<file path="src/rtl/column_scheduler.sv">
// column_scheduler
//   Serialises a partial-product matrix through one shared column-compressor
//   slice. An accepted matrix is walked column by column, LSB first. For each
//   column the slice returns a sum bit, which lands at the column's own
//   weight, and a carry bit, which lands one column higher. A carry-out bus
//   from the slice feeds back as the next column's carry-in. After WIDTH
//   columns the scheduler presents sum_vec and carry_vec. Their sum, modulo
//   2^WIDTH, equals the sum of all partial products.
//
// Ports
//   clk, rst      clock and asynchronous active-high reset
//   in_valid      partial-product matrix offered (accepted only while in_ready)
//   in_ready      high in IDLE
//   pp            N_PP words of WIDTH bits; word k is P_k
//   slice_en      a column is being presented to the slice (RUN only)
//   slice_col     current column, P_0 bit at the MSB
//   slice_cin     carry-in to the slice (previous column's carry-out)
//   slice_s       sum bit returned by the slice
//   slice_c       carry bit returned by the slice, weight of the next column
//   slice_cout    carry-out from the slice toward the next column
//   out_valid     result vectors valid (DONE)
//   out_ready     consumer accepts the result
//   sum_vec       collected sum bits
//   carry_vec     collected carry bits at their own weight (bit 0 always 0)
//   busy          high whenever the scheduler is not IDLE

module column_scheduler #(
  parameter int N_PP  = 16,
  parameter int WIDTH = 64,
  parameter int CW    = 14
) (
  input  logic                  clk,
  input  logic                  rst,
  input  logic                  in_valid,
  output logic                  in_ready,
  input  logic [N_PP*WIDTH-1:0] pp,
  output logic                  slice_en,
  output logic [N_PP-1:0]       slice_col,
  output logic [CW-1:0]         slice_cin,
  input  logic                  slice_s,
  input  logic                  slice_c,
  input  logic [CW-1:0]         slice_cout,
  output logic                  out_valid,
  input  logic                  out_ready,
  output logic [WIDTH-1:0]      sum_vec,
  output logic [WIDTH-1:0]      carry_vec,
  output logic                  busy
);

  localparam int IW = (WIDTH > 1) ? $clog2(WIDTH) : 1;
  localparam logic [IW-1:0] LAST_COL = IW'(WIDTH - 1);

  typedef enum logic [1:0] {IDLE, RUN, DONE} state_t;

  state_t                  state;
  state_t                  state_next;
  logic [N_PP*WIDTH-1:0]   pp_reg;
  logic [IW-1:0]           col_idx;
  logic [CW-1:0]           carry_reg;
  logic                    last_col;
  logic [WIDTH-1:0]        pp_word [N_PP];
  logic [N_PP-1:0]         col_bits;

  assign last_col = (col_idx == LAST_COL);

  // The registered matrix is split into words so that each column bit can be
  // selected with an index of exactly the column-counter width.
  for (genvar k = 0; k < N_PP; k++) begin : g_col
    assign pp_word[k]          = pp_reg[WIDTH*k +: WIDTH];
    assign col_bits[N_PP-1-k]  = pp_word[k][col_idx];
  end

  // State register
  always_ff @(posedge clk or posedge rst) begin
    if (rst) begin
      state <= IDLE;
    end else begin
      state <= state_next;
    end
  end

  // Next-state and handshake/slice outputs. The slice bus is forced to zero
  // outside RUN so that a stale column never reaches the shared slice.
  always_comb begin
    state_next = state;
    in_ready   = 1'b0;
    out_valid  = 1'b0;
    slice_en   = 1'b0;
    slice_col  = '0;
    slice_cin  = '0;
    busy       = (state != IDLE);
    case (state)
      IDLE: begin
        in_ready = 1'b1;
        if (in_valid) state_next = RUN;
      end
      RUN: begin
        slice_en  = 1'b1;
        slice_col = col_bits;
        slice_cin = carry_reg;
        if (last_col) state_next = DONE;
      end
      DONE: begin
        out_valid = 1'b1;
        if (out_ready) state_next = IDLE;
      end
      default: state_next = IDLE;
    endcase
  end

  // Datapath. On the last column the carry bit and the carry-out would have
  // weight 2^WIDTH. Both are dropped, so the result is modulo 2^WIDTH. Dropping
  // them also keeps col_idx from wrapping, and carry_vec[0] is never written.
  always_ff @(posedge clk or posedge rst) begin
    if (rst) begin
      pp_reg    <= '0;
      col_idx   <= '0;
      carry_reg <= '0;
      sum_vec   <= '0;
      carry_vec <= '0;
    end else begin
      case (state)
        IDLE: begin
          if (in_valid) begin
            pp_reg    <= pp;
            col_idx   <= '0;
            carry_reg <= '0;
            sum_vec   <= '0;
            carry_vec <= '0;
          end
        end
        RUN: begin
          sum_vec[col_idx] <= slice_s;
          if (!last_col) begin
            carry_vec[col_idx + 1'b1] <= slice_c;
            carry_reg                 <= slice_cout;
            col_idx                   <= col_idx + 1'b1;
          end
        end
        default: ;
      endcase
    end
  end

endmodule

</file>
<file path="config.mk">
export PLATFORM = asap7
export DESIGN_NAME = column_scheduler
export DESIGN_NICKNAME = d
export VERILOG_FILES = /design/src/rtl/column_scheduler.sv
export SDC_FILE = /design/constraint.sdc
export NUM_CORES = 2
export LEC_CHECK = 0
export BUFFER_PORTS_ARGS = -buffer_cell BUFx2_ASAP7_75t_R
export CAP_MARGIN = 25
export CORE_AREA = 1.5 1.5 39.9 47.7
export CORNER = BC
export CTS_BUF_LIST = BUFx4_ASAP7_75t_R BUFx8_ASAP7_75t_R BUFx16f_ASAP7_75t_R
export DETAILED_ROUTE_END_ITERATION = 8
export DIE_AREA = 0 0 41.4 49.2
export PLACE_DENSITY = 0.76
export SYNTH_ARGS = -nofsm -noshare
export SYNTH_HDL_FRONTEND = slang
export SYNTH_SLANG_ARGS = --single-unit
export TNS_END_PERCENT = 1
</file>
<file path="constraint.sdc">
# times in ps, capacitances in fF
create_clock -name clk -period 5900 [get_ports clk]
set_input_delay 1180 -clock clk [delete_from_list [all_inputs] [get_ports clk]]
set_output_delay 1180 -clock clk [all_outputs]
set_load 1 [all_outputs]
</file>
==> summary.md <==
| Metric | Value |
|---|---|
| Run status | complete, but fails checks |
| Failing checks | slew limit |
| Register area | around 450 um^2 |
| P_int | 0.0008021 W |
| Synth area leaders | DFFASRHQNx1 (51%), OA21x2 (15%), NAND2x1 (10%), BUFx2 (3.9%), AND2x2 (2.1%) |
| Clock Pin Slew Worst Setup and Hold Paths | ~19 ps |
| Slew Viols, Final | 200 |
| Core Box Area | 0.001760 mm^2 |
| Static Leakage | 514.9 nW |
| Seq/Total Area, Yosys | 0.5077 |
| CP endpoint kind | primary output |
| Clock Tree Buf Depth | 3 |
| Worst R2R End | pp_reg[242]$_DFFE_PP0P_ |
| Die X | 41.40 um |
| Die area | 0.002037 mm^2 |
| Commonest non-fill, non-tap cell in the layout | OA21x2 |
| FF-to-FF Start | state[1]$_DFFE_PP0P_ |
| HP Start | pp_reg[183]$_DFFE_PP0P_ |
| Slew margin rel. | -0.1678 |
| Seq pwr share | 0.358 |
| GR M4 Demand/Resource | 0.07315 |
| #FFs+latches synth | around 1.2k |
| Req. time, crit path | 4720 ps |
| RSZ-0062 raised after global routing | no |
| CTS Buf Count | 58 |
| CP max FO | 107 |
| DRC | 0 |
| Tmin final | roughly 1800 ps |
| Fmax | 556.4 MHz |
| HPWL reported at the end of detailed placement | approximately 21 mm |
| Max-Cap Viols | 0 |
| Worst-Skew Late Latency | 76 ps |
| Initial core utilization | 0.4981 |
| GRT overflow | 0 |
| H-tree depth | 2 |
| Boundary Pins | 1206 |
| Setup bufs post-CTS | 0 |
| Arr. time, crit path | a little over 600 ps |
| Crit start category | flip-flop |
| Hold Buf Count CTS | 0 |
| Fin nets | slightly below 9k |
| Vias in the first global route | 59.36k |
| Synthesized area | between 800 and 900 um^2 |
| Sw frac | 0.3656 |
| Synth area leader | DFFASRHQNx1 |
| DRT Wirelength | about 30 mm |
| Die Ht | a little under 50 um |
| Initial DRC count | around 2.2k |
| Final period util | 0.3046 |
| Async SR Flop Fraction | 1.000 |
| Most frequent cells in the layout | OA21x2 (1269), BUFx2 (1205), DFFASRHQNx1 (1174), TIEHIx1 (1174), NAND2x1 (1030) |
| Clock Sinks | 1174 |
| Synth Flop Type | DFFASRHQNx1 |
| # port buffers | around 1.2k |
| Reg2Reg Depth | 9 |
| Fillers | 9044 |
| Antenna viol nets, final | 0 |
| Worst VDD drop | 514.3 uV |
| ANT cells | 0 |
| Pre-Repair DR Iteration Count | 6 |
| Yosys top cell area share | 0.5077 |
| Routed len/inst | 3.498 um |
| Setup Viol. Count Final | 0 |
| Post-Syn Area per Cell | about 0.15 um^2 |
| Cell variety after synth | 39 |
| Cts repair resizes | 0 |
| Clock Skews | 10.64 ps |
| Final Hold Fails | 0 |
| TritonCTS clock tree | built |
| Largest net degree at the start of global routing | ~140 |
| Max reg flops | a little over 1k |
| Row count | 170 |
| CP Class | flip-flop to primary output |
| Pwr/cell area | 1234 mW/mm^2 |
| Clock share of power | 0.171 |
| Final Wtd Congestion | 0.6166 |
| Actual slew at the worst max-slew pin | 373.7 ps |
| Via count | just under 70k |
| Clk root buf | BUFx16f |
| GR Layer Usage M3 | 0.3297 |
| Finished Layout Cells | 8329 |
| WHS | about 39 ps |
| Grt peak-use layer | M2 |
| PnR Total Power | roughly 0.0013 W |
| Placed instance count | a little over 8k |
| Synth warn | 1 |
| Sw Pwr | around 0.00046 W |
| R2R Setup Slk | 5150 ps |
| M2 usage | 0.3539 |
| Setup TNS | 0 ps |
| Comb pwr share | 0.471 |
| Total GRT Usage | 0.1647 |
| Layout area overhead | 16.98% |
| HP Class | flip-flop to flip-flop |
| Multi-input gate area | 379.2 um^2 |
| Post-synthesis instance total | 5846 |
| First-pass GRT wire length | just over 40 mm |
| Ratio of cells with drive above 1 in the final layout | 0.4098 |
| DR vias/cell | 8.221 |
| Hold path cells | 1 |
| Hold EP | pp_reg[183]$_DFFE_PP0P_ |
how the worst max path moves through the flow:
stage                                       from                       end  slack [ps]  cells after the start
after floorplan                              rst  carry_reg[0]$_DFFE_PP0P_        2445                      1
after global placement                  in_valid   pp_reg[789]$_DFFE_PP0P_        4206                      8
after detailed placement                in_valid   pp_reg[898]$_DFFE_PP0P_        4197                      8
after CTS                 col_idx[0]$_DFFE_PP0P_              slice_col[3]        4141                      8
final                     col_idx[1]$_DFFE_PP0P_              slice_col[2]        4103                     10
after global routing      col_idx[1]$_DFFE_PP0P_              slice_col[7]        4119                     10
critical path: stages (launching register included):
cell and delay, ps:
DFFASRHQNx1 57, BUFx6f 39, BUFx6f 47, BUFx3 66, AND2x2 42, AO21x1 16
AO21x1 17, AOI21x1 12, AO32x1 31, AO222x2 24, BUFx2 18
power by group through the flow:
stage	Combinational, W	Sequential [W]	Clock, W
6_report	0.000596	0.000453	0.000216
3_5_place_dp	0.000583	0.000459	0
4_1_cts	0.000586	0.000453	0.000214
3_3_place_gp	0.000578	0.000458	0
2_1_floorplan	0.000479	0.000487	0
5_1_grt	0.000614	0.000457	0.000223
synthesized netlist by cell type, types with 5 or more instances:
library cell	n
AOI21x1	67
NOR2x1	125
AOI221x1	32
OR4x1	86
INVx1	332
OAI22x1	8
AO221x1	33
NOR3x1	8
AND2x2	213
DFFASRHQNx1	1174
AO22x1	14
OR2x2	177
BUFx2	465
OA222x2	19
AO32x1	134
BUFx3	25
OAI21x1	51
AND4x1	28
AND3x1	121
AO222x2	16
OR3x1	68
AOI211x1	5
AO21x1	177
OA211x2	120
BUFx6f	5
OA21x2	1269
OA33x2	20
NAND2x1	1033
kinds of logic (layout without fill, tap and decap cells):
group,Yosys count,after routing,share of synthesized area
flops,1174,1174,0.5077
simple gates,1865,1865,0.1890
other cells,1,1174,0.00004990
buf+inv,837,1721,0.06000
compound gates,1969,1969,0.2433
routing by layer:
| metal | up-vias | share of wire | wire, um |
|---|---|---|---|
| M5 | 12 | 0.060 | 1737 |
| M1 | 22710 | - | - |
| M2 | 37740 | 0.29 | 8398 |
| M4 | 1023 | 0.17 | 5096 |
| M3 | 6992 | 0.48 | 13890 |
| M6 | 4 | 0.00034 | 10 |
| M7 | - | 0.000069 | 2 |
cell type report:
cell class                      count  area share
Clock buffer                       72     0.02046
Clock inverter                     38    0.003398
Inverter                          336     0.01450
Multi-Input combinational cell   3834      0.3698
Sequential cell                  1174      0.4340
Tap cell                          426     0.01211
Tie cell                         1174     0.05008
Timing Repair Buffer             1275     0.09562
metrics by stage:
stage / instance area, um^2 / utilization / setup slack [ps]
after detailed placement: 998.4 / 0.5673 / 4197
after global routing: 1025 / 0.5827 / 4119
after floorplan: 927.9 / - / 2445
after global placement: 997.7 / 0.5669 / 4206
after CTS: 1023 / 0.5812 / 4141
final: 1025 / 0.5827 / 4103
No activity file was read; power rests on OpenSTA's default activity.
